## config.mk

```make
export PLATFORM = asap7
export DESIGN_NAME = am_clock_comp_tx
export DESIGN_NICKNAME = d
export VERILOG_FILES = /design/src/rtl/am_clock_comp_tx.sv
export SDC_FILE = /design/constraint.sdc
export NUM_CORES = 2
export LEC_CHECK = 0
export CORE_MARGIN = 2
export CORE_UTILIZATION = 55
export CORNER = WC
export DETAILED_ROUTE_END_ITERATION = 10
export DONT_BUFFER_PORTS = 1
export GPL_ROUTABILITY_DRIVEN = 1
export HOLD_SLACK_MARGIN = 10.0
export PLACE_DENSITY = 0.76
export SKIP_CTS_REPAIR_TIMING = 1
export SYNTH_ARGS = -nofsm -noshare
export SYNTH_HDL_FRONTEND = slang
export SYNTH_SLANG_ARGS = --single-unit
export TNS_END_PERCENT = 30
```

## constraint.sdc

```tcl
# times in ps, capacitances in fF
create_clock -name i_clock -period 1820 [get_ports i_clock]
set_input_delay 364 -clock i_clock [delete_from_list [all_inputs] [get_ports i_clock]]
set_output_delay 364 -clock i_clock [all_outputs]
set_load 0.5 [all_outputs]
```

## src/rtl/am_clock_comp_tx.sv

```systemverilog
// -----------------------------------------------------------------------------
// am_clock_comp_tx
//   TX clock compensator between the 64b/66b encoder and the scrambler.
//   Every AM_BLOCK_PERIOD*N_LANES accepted blocks it opens N_LANES tagged
//   alignment-marker slots. Each slot is repaid by deleting one idle block
//   from the MII side. Deletion credit is tracked by a saturating counter, and
//   the blocks are buffered in a first-word-fall-through FIFO. Rate-matching
//   faults are reported as one-cycle overflow/underflow pulses.
//
// Ports
//   i_clock        clock
//   i_reset_n      asynchronous active-low reset
//   i_enable       global clock enable; low freezes all state
//   i_valid        i_data qualifier
//   i_data         encoded block from the MII side
//   o_data         block to the scrambler (registered)
//   o_valid        o_data qualifier (registered)
//   o_aligner_tag  marks an AM slot (registered)
//   o_overflow     one-cycle pulse: block dropped because the FIFO was full
//   o_underflow    one-cycle pulse: FIFO empty, filler idle emitted
//   o_del_count / o_ovf_count / o_unf_count
//                  saturating event counters, present only when the
//                  CLOCK_COMP_STATS_EN macro is defined
// -----------------------------------------------------------------------------
module am_clock_comp_tx #(
  parameter int NB_DATA         = 66,
  parameter int AM_BLOCK_PERIOD = 16384,
  parameter int N_LANES         = 20,
  parameter int FIFO_DEPTH      = 32,
  parameter int CREDIT_MAX      = 2 * N_LANES
) (
  input  logic               i_clock,
  input  logic               i_reset_n,
  input  logic               i_enable,
  input  logic               i_valid,
  input  logic [NB_DATA-1:0] i_data,
  output logic [NB_DATA-1:0] o_data,
  output logic               o_valid,
  output logic               o_aligner_tag,
  output logic               o_overflow,
  output logic               o_underflow
`ifdef CLOCK_COMP_STATS_EN
  ,
  output logic [31:0]        o_del_count,
  output logic [31:0]        o_ovf_count,
  output logic [31:0]        o_unf_count
`endif
);

  localparam int NB_ADDR       = $clog2(FIFO_DEPTH);
  localparam int PERIOD_BLOCKS = AM_BLOCK_PERIOD * N_LANES;
  localparam int PW            = $clog2(PERIOD_BLOCKS);
  localparam int CW            = $clog2(CREDIT_MAX + 1);

  localparam logic [NB_DATA-1:0] PCS_IDLE    = NB_DATA'(66'h1_E000_0000_0000_0000);
  localparam logic [PW-1:0]      PERIOD_LAST = PW'(PERIOD_BLOCKS - 1);
  localparam logic [PW-1:0]      SLOT_COUNT  = PW'(N_LANES);
  localparam logic [CW-1:0]      CREDIT_TOP  = CW'(CREDIT_MAX);

  // State registers
  logic [PW-1:0]      period_q, period_d;
  logic [CW-1:0]      credit_q, credit_d;
  logic [NB_ADDR:0]   wptr_q, wptr_d;
  logic [NB_ADDR:0]   rptr_q, rptr_d;
  logic [NB_DATA-1:0] mem_q [FIFO_DEPTH];
  logic [NB_DATA-1:0] data_q, data_d;
  logic               valid_q, valid_d;
  logic               tag_q, tag_d;
  logic               ovf_q, ovf_d;
  logic               unf_q, unf_d;

  // Per-step decisions
  logic step_s, am_slot_s, is_idle_s, empty_s, full_s;
  logic del_s, rd_s, wr_req_s, wr_s, ovf_s, unf_s;

  assign step_s    = i_enable & i_valid;
  assign am_slot_s = (period_q < SLOT_COUNT);
  assign is_idle_s = (i_data == PCS_IDLE);
  assign empty_s   = (wptr_q == rptr_q);
  // Full: same slot index, opposite wrap bit.
  assign full_s    = (wptr_q[NB_ADDR] != rptr_q[NB_ADDR]) &&
                     (wptr_q[NB_ADDR-1:0] == rptr_q[NB_ADDR-1:0]);
  assign del_s     = step_s & is_idle_s & (credit_q != '0);
  assign rd_s      = step_s & ~am_slot_s & ~empty_s;
  assign wr_req_s  = step_s & ~del_s;
  // A read in the same step frees a slot, so a full FIFO still accepts the write.
  assign wr_s      = wr_req_s & (~full_s | rd_s);
  assign ovf_s     = wr_req_s & full_s & ~rd_s;
  assign unf_s     = step_s & ~am_slot_s & empty_s;

  // Next-state logic for counters, pointers and the output stage.
  always_comb begin
    period_d = period_q;
    credit_d = credit_q;
    wptr_d   = wptr_q;
    rptr_d   = rptr_q;
    data_d   = data_q;
    valid_d  = 1'b0;
    tag_d    = 1'b0;
    ovf_d    = 1'b0;
    unf_d    = 1'b0;

    if (step_s) begin
      period_d = (period_q == PERIOD_LAST) ? '0 : period_q + PW'(1);

      // Slot earned and idle repaid in the same step cancel out.
      if (am_slot_s && !del_s) begin
        credit_d = (credit_q == CREDIT_TOP) ? credit_q : credit_q + CW'(1);
      end else if (del_s && !am_slot_s) begin
        credit_d = credit_q - CW'(1);
      end

      if (wr_s) wptr_d = wptr_q + (NB_ADDR+1)'(1);
      if (rd_s) rptr_d = rptr_q + (NB_ADDR+1)'(1);

      data_d  = rd_s ? mem_q[rptr_q[NB_ADDR-1:0]] : PCS_IDLE;
      valid_d = 1'b1;
      tag_d   = am_slot_s;
      ovf_d   = ovf_s;
      unf_d   = unf_s;
    end
  end

  // FIFO storage; contents need no reset because the pointers gate them.
  always_ff @(posedge i_clock) begin
    if (wr_s) mem_q[wptr_q[NB_ADDR-1:0]] <= i_data;
  end

  // Counters, pointers and registered outputs.
  always_ff @(posedge i_clock or negedge i_reset_n) begin
    if (!i_reset_n) begin
      period_q <= '0;
      credit_q <= '0;
      wptr_q   <= '0;
      rptr_q   <= '0;
      data_q   <= PCS_IDLE;
      valid_q  <= 1'b0;
      tag_q    <= 1'b0;
      ovf_q    <= 1'b0;
      unf_q    <= 1'b0;
    end else begin
      period_q <= period_d;
      credit_q <= credit_d;
      wptr_q   <= wptr_d;
      rptr_q   <= rptr_d;
      data_q   <= data_d;
      valid_q  <= valid_d;
      tag_q    <= tag_d;
      ovf_q    <= ovf_d;
      unf_q    <= unf_d;
    end
  end

  assign o_data        = data_q;
  assign o_valid       = valid_q;
  assign o_aligner_tag = tag_q;
  assign o_overflow    = ovf_q;
  assign o_underflow   = unf_q;

`ifdef CLOCK_COMP_STATS_EN
  logic [31:0] del_cnt_q, ovf_cnt_q, unf_cnt_q;

  // Saturating event counters; they stick at all-ones rather than wrap.
  always_ff @(posedge i_clock or negedge i_reset_n) begin
    if (!i_reset_n) begin
      del_cnt_q <= 32'd0;
      ovf_cnt_q <= 32'd0;
      unf_cnt_q <= 32'd0;
    end else begin
      if (del_s && (del_cnt_q != 32'hFFFF_FFFF)) del_cnt_q <= del_cnt_q + 32'd1;
      if (ovf_s && (ovf_cnt_q != 32'hFFFF_FFFF)) ovf_cnt_q <= ovf_cnt_q + 32'd1;
      if (unf_s && (unf_cnt_q != 32'hFFFF_FFFF)) unf_cnt_q <= unf_cnt_q + 32'd1;
    end
  end

  assign o_del_count = del_cnt_q;
  assign o_ovf_count = ovf_cnt_q;
  assign o_unf_count = unf_cnt_q;
`endif

endmodule

```

Word-level counts from Yosys, hierarchy flattened. Memory sizes are Yosys's and may differ from the RTL's. Cells that the tools add are included.

Bitwise operators: 16. Magnitude comparators: 1. Equal/unequal tests: 7. Multiplexer cells: 11. Reduce and logical (&&, ||, !) cells: 10. $add $sub $neg: 5.

Operators by type and width (number): $eq 66x65->1 const B (1); $mux 66 (1); $add 19x1->19 const B (1); $eq 19x19->1 const B (1); $lt 19x5->1 const B (1); $mux 19 (1); $add 6x1->6 const B (3); $mux 6 (3); $and 1x1->1 (10); $eq 6x6->1 (1); $eq 6x6->1 const B (1); $mux 1 (6); $reduce_bool 6->1 (1); $sub 6x1->6 const B (1); $eq 5x5->1 (1); $not 1->1 (5); $reduce_and 2->1 (2); $logic_and 1x1->1 (3); $reduce_and 3->1 (1); $logic_not 1->1 (2); $ne 2x2->1 const B (1); $reduce_bool 2->1 (1); $ne 1x1->1 (1); $or 1x1->1 (1).

Word-level logic and storage cells: 60. Input port bits: 70. Memories kept: 1. RAM bits: 2112. Output and inout bits: 70. Register bits after elaboration: 107.

Memory list: mem_q (words 32, bits a word 66, rd ports 1, clocked after memory_dff 0, write ports 1, RTL line 65) `logic [NB_DATA-1:0] mem_q [FIFO_DEPTH];`.

Longest topological paths before layout.
Word-level depth: 8. Depth in mapped cells: 12. Mapped depth without buffers: 10.

Worst setup path before layout. Ideal clock, no wire load.

Kind: in2reg. Start: in i_data[62]. End: reg credit_q[4]. Required time: 1785.6 ps. Stages on the path: 11. Data arrival time: 894.2 ps. Library setup time: 34.4 ps. Slack: 891.4 ps. Cells stage by stage: BUFx3 INVx1 OR5x1 OR3x1 OR5x1 AND2x2 FAx1 OR3x1 AOI21x1 OA21x2 XNOR2x2.

Word-level cells in the longest chain between the ends: 7. Elaborated cells on any way between the ends: 10.

RTL lines: start, declared (RTL line 36) `input logic [NB_DATA-1:0] i_data,`; $eq 66x65->1 (*) (RTL line 78) `assign is_idle_s = (i_data == PCS_IDLE);`; $and 1x1->1 (*) (2 in a row) (RTL line 83) `assign del_s = step_s & is_idle_s & (credit_q != '0);`; $logic_not 1->1 (RTL line 107) `if (am_slot_s && !del_s) begin`; $logic_and 1x1->1 (RTL line 107); $ne 2x2->1 (no line) or $reduce_bool 2->1 (tied branches); $reduce_and 3->1 (no line); end signal, assigned (RTL line 143) `credit_q <= credit_d;`; end, declared (RTL line 62) `logic [CW-1:0] credit_q, credit_d;`.

Every way passes the cells marked *; elsewhere a longest branch is shown, timed or not. A chain may end at the register's enable or synchronous reset.

Worst setup path after layout.
Start: in i_data[26]. End: mem mem_q[20][11].

Word-level cells in the longest chain between the ends: 8.

RTL lines: $eq 66x65->1 (RTL line 78); $and 1x1->1 (2 in a row) (RTL line 83); $not 1->1 (RTL line 85) `assign wr_req_s = step_s & ~del_s;`; $and 1x1->1 (RTL line 85); $and 1x1->1 (RTL line 87) `assign wr_s = wr_req_s & (~full_s | rd_s);`; $mux 1 (RTL line 126) `if (wr_s) mem_q[wptr_q[NB_ADDR-1:0]] <= i_data;`; $mux 1 (not written as such) (RTL line 126); end, declared (RTL line 65).

Every way passes these cells.

==> summary.txt <==
STA
  – Final hold violations: 0
  – Setup TNS: 0 ps
  – Endpoints failing setup: 0
  – Worst slew margin: -15.7%
  – Final Skew: 23.7 ps
  – Max Clk Rate: 0.837 GHz
  – Tightest Pin Transition: 370 ps
  – Fin crit period: 1195 ps
  – RSZ-0062 raised after global routing: no
  – Pins Over Slew Limit: 80
  – Final period utilization: 65.7%

Pwr
  – Switching power: 1.90 mW
  – Power share of the clock group: 17.5%
  – Pwr dens: 3900 nW/µm²
  – P_leak: 18,000 nW
  – Sw frac: 31.5%
  – VDD IR max: 1.61 mV
  – Power, Total: 6.04 mW
  – P_int: 4.12 mW
  – Proportion of power drawn by combinational gates: 42.5%
  – Sequential power share: 40.0%

Clock tree
  – CTS tree: built
  – Clock transition at path regs: 25 ps
  – Clock Tree Root: BUFx16f
  – Total clock sinks: 2,219
  – CTS Buf Count: 122
  – Clock latency on the worst-skew pair: 179 ps
  – Clock buffer depth: 4
  – H-tree depth: 3

Drt
  – DRC violations left: 0
  – Antenna Nets Post-Route: 0
  – Via-to-Cell Ratio: 8.99
  – Final Routed Wirelength: 38.2 mm
  – DR iter-0 viols: 2,583
  – Detailed Routing Iterations Pass 1: 6
  – DR vias: 107,000
  – WL per Instance: 3.23 µm

Flow run
  – Max_cap viols: 0

Global route
  – Number of global-route vias before repair: 93,300
  – Grt total ovfl: 0
  – Overall routing resource usage: 13.6%
  – Pin count of the biggest net entering global routing: 108
  – First-pass GRT wire length: 55.6 mm

Place
  – Post-DP HPWL: 21.5 mm
  – Buffers on Ports: 0
  – Gpl congestion: 0.585

Hold path
  – Hold Path Class: flop to flop
  – Hold_sp: mem_q[20][61]
  – Hold EP: mem_q[20][61]
  – Min-Delay Path Depth: 1

Logic synthesis
  – Top FF cell, synth: DFFHQNx1
  – Largest family of logic cells by synthesized area: compound AO/OA/AOI/OAI gates
  – Ys async rst share: 4.82%
  – Compound-Gate Fraction of Synth Area: 28.3%
  – Netlist Area Pre-Place: 1540 µm²
  – Post-synthesis adder-cell area fraction: 0.0133%
  – Syn Inst Count: 12,000
  – Syn_area_per_cell: 0.129 µm²
  – Synthesis-stage register bit count: 2,219
  – Ys Warns: 1
  – Netlist cell types: 40
  – Seq/Total Area, Yosys: 42.7%
  – Xor/xnor share of the synthesized area: 0.334%
  – Post-synthesis simple-gate area fraction: 20.1%

Die
  – # IOs: 140
  – Die Area: 3230 µm²
  – Core region area: 2780 µm²
  – Initial Util: 55.3%
  – Die Ht: 56.9 µm
  – Die width: 56.9 µm
  – Row count: 195

Worst setup path
  – Worst-path cell chain: OR4x1, OR5x1, OR3x1, OR3x1, BUFx2, AND3x1, BUFx5, NAND2x2, BUFx5, AO21x1
  – Max FO, Critical Path: 50
  – Reg-to-reg critical path startpoint: rptr_q[0]
  – Worst reg-to-reg setup slack: 663 ps
  – CP Capture Type: flop
  – Critical Path AT: 1335 ps
  – Delay-heaviest family, CP: simple AND/OR/NAND/NOR gates
  – R2R depth: 11
  – Slowest stage delay, CP: 125 ps
  – Critical path's slowest cell: BUFx5
  – R2R Path End: o_data[64]
  – Crit start category: primary input
  – WS Path Type: primary input to flop
  – CP Data Required Time: 1960 ps
  – Buf/Inv on CP: 3

Finish
  – Share of cells above drive strength 1: 27.6%
  – Layout Nets: 11,200
  – Area grow syn2layout: 0.770%
  – Diode count: 0

Outcome
  – Failing checks: slew limit
  – Status: finished, violations left
## kinds of logic after synthesis
kind of cell	after synthesis
xor+xnor	32
flops	2219
other cells	1
buf+inv	1913
simple gates	3495
fa+ha+maj	1
compound gates	4298
## stage by stage
step	instances	cell area, µm²	utilization (%)	hold slack, ps	setup WS [ps]
after floorplan	12100	1540	-	75.2	891
after global placement	11600	1480	53.2	79.8	511
after detailed placement	11600	1480	53.2	80.1	498
after CTS	11800	1550	55.7	80.9	682
after global routing	11900	1550	55.7	82.7	642
final	11900	1550	55.7	82.2	625
## synthesized netlist by cell type, types with 2 or more instances
master / number / area share, %
BUFx4f: 29 / 0.22
BUFx3: 200 / 1.1
AO221x1: 54 / 0.51
OAI22x1: 88 / 0.83
OAI21x1: 27 / 0.20
AND5x2: 6 / 0.11
AOI21x1: 301 / 2.3
BUFx2: 909 / 4.3
AND5x1: 3 / 0.023
OA211x2: 596 / 4.5
OR2x2: 129 / 0.73
XOR2x2: 11 / 0.11
BUFx6f: 60 / 0.57
OR4x1: 34 / 0.23
AND4x1: 17 / 0.11
XNOR2x2: 21 / 0.22
NOR3x1: 4 / 0.042
AO21x1: 1921 / 11
NAND2x1: 1029 / 5.9
OR5x1: 19 / 0.14
AND3x1: 265 / 1.5
AO32x1: 5 / 0.038
AOI211x1: 63 / 0.72
OR3x1: 353 / 2.0
BUFx12f: 19 / 0.32
NOR2x1: 957 / 5.4
AO22x1: 2 / 0.017
INVx1: 696 / 2.0
OR4x2: 2 / 0.015
AO21x2: 288 / 1.9
NAND2x2: 6 / 0.057
OA21x2: 952 / 6.3
AND2x2: 669 / 3.8
DFFHQNx1: 2112 / 40
DFFASRHQNx1: 107 / 2.6
## cells in the final DEF, fill, tap and decap left out, types with 17 or more instances in the layout
cell type / count
AND2x2: 669
AND3x1: 265
AND4x1: 17
AO21x1: 1921
AO21x2: 288
AO221x1: 54
AOI211x1: 63
AOI21x1: 301
BUFx10: 17
BUFx2: 53
BUFx24: 131
BUFx3: 44
BUFx5: 85
BUFx6f: 26
DFFASRHQNx1: 107
DFFHQNx1: 2112
INVx1: 690
INVx3: 22
NAND2x1: 1029
NOR2x1: 957
OA211x2: 596
OA21x2: 952
OAI21x1: 27
OAI22x1: 88
OR2x2: 129
OR3x1: 353
OR4x1: 34
OR5x1: 19
TIEHIx1: 107
XNOR2x2: 21
## layer usage
metal	wire length [µm]	global-route usage [%]	part of all wire [%]
M7	17	0.0289	0.044
M6	2	0.00189	0.0052
M5	913	2.10	2.4
M4	5830	3.40	15
M3	18600	28.3	49
M2	12900	32.0	34
## registers in the layout, summed over array words and instances (netlist names)
register,flops
mem_q,2112
o_data,66
period_q,19
credit_q,6
rptr_q,6
wptr_q,6
o_aligner_tag,1
o_overflow,1
o_underflow,1
o_valid,1
## area by class of cell
| type | instances | area, µm² |
|---|---|---|
| multi-input cells | 7826 | 750 |
| well taps | 587 | 17.1 |
| clock buffers | 186 | 66.1 |
| clock inverters | 35 | 3.79 |
| inverters | 696 | 30.7 |
| tie cells | 107 | 4.68 |
| flip-flops and latches | 2219 | 656 |
| repair buffers | 195 | 20.8 |
| fillers | 13300 | 1230 |
## power by group through the flow
stage | clock [mW] | sequential (mW) | combinational (mW)
4_1_cts | 1.05 | 2.41 | 2.54
5_1_grt | 1.09 | 2.44 | 2.67
6_report | 1.05 | 2.41 | 2.57
3_5_place_dp | 0 | 2.45 | 2.52
2_1_floorplan | 0 | 2.41 | 2.31
3_3_place_gp | 0 | 2.44 | 2.50
## worst register-to-register path: stages, from the launching register on
cell and delay [ps]:
DFFASRHQNx1 134, BUFx5 134, BUFx5 166, BUFx5 146, BUFx3 206, NAND2x1 64, OA211x2 68, OR3x1 49
OA211x2 58, OR3x1 47, AO21x1 34, OA21x2 27
## worst max-delay path by stage
stage	slack, ps	start	to	cells past startpoint
final	625	i_data[26]	mem_q[20][11]	10
after global routing	642	i_data[24]	mem_q[20][11]	10
after CTS	682	i_data[30]	mem_q[20][30]	10
after detailed placement	498	i_data[30]	mem_q[20][30]	10
after global placement	511	i_data[30]	mem_q[20][31]	10
after floorplan	891	i_data[62]	credit_q[4]	11
Power figures use the tool's default switching activity.
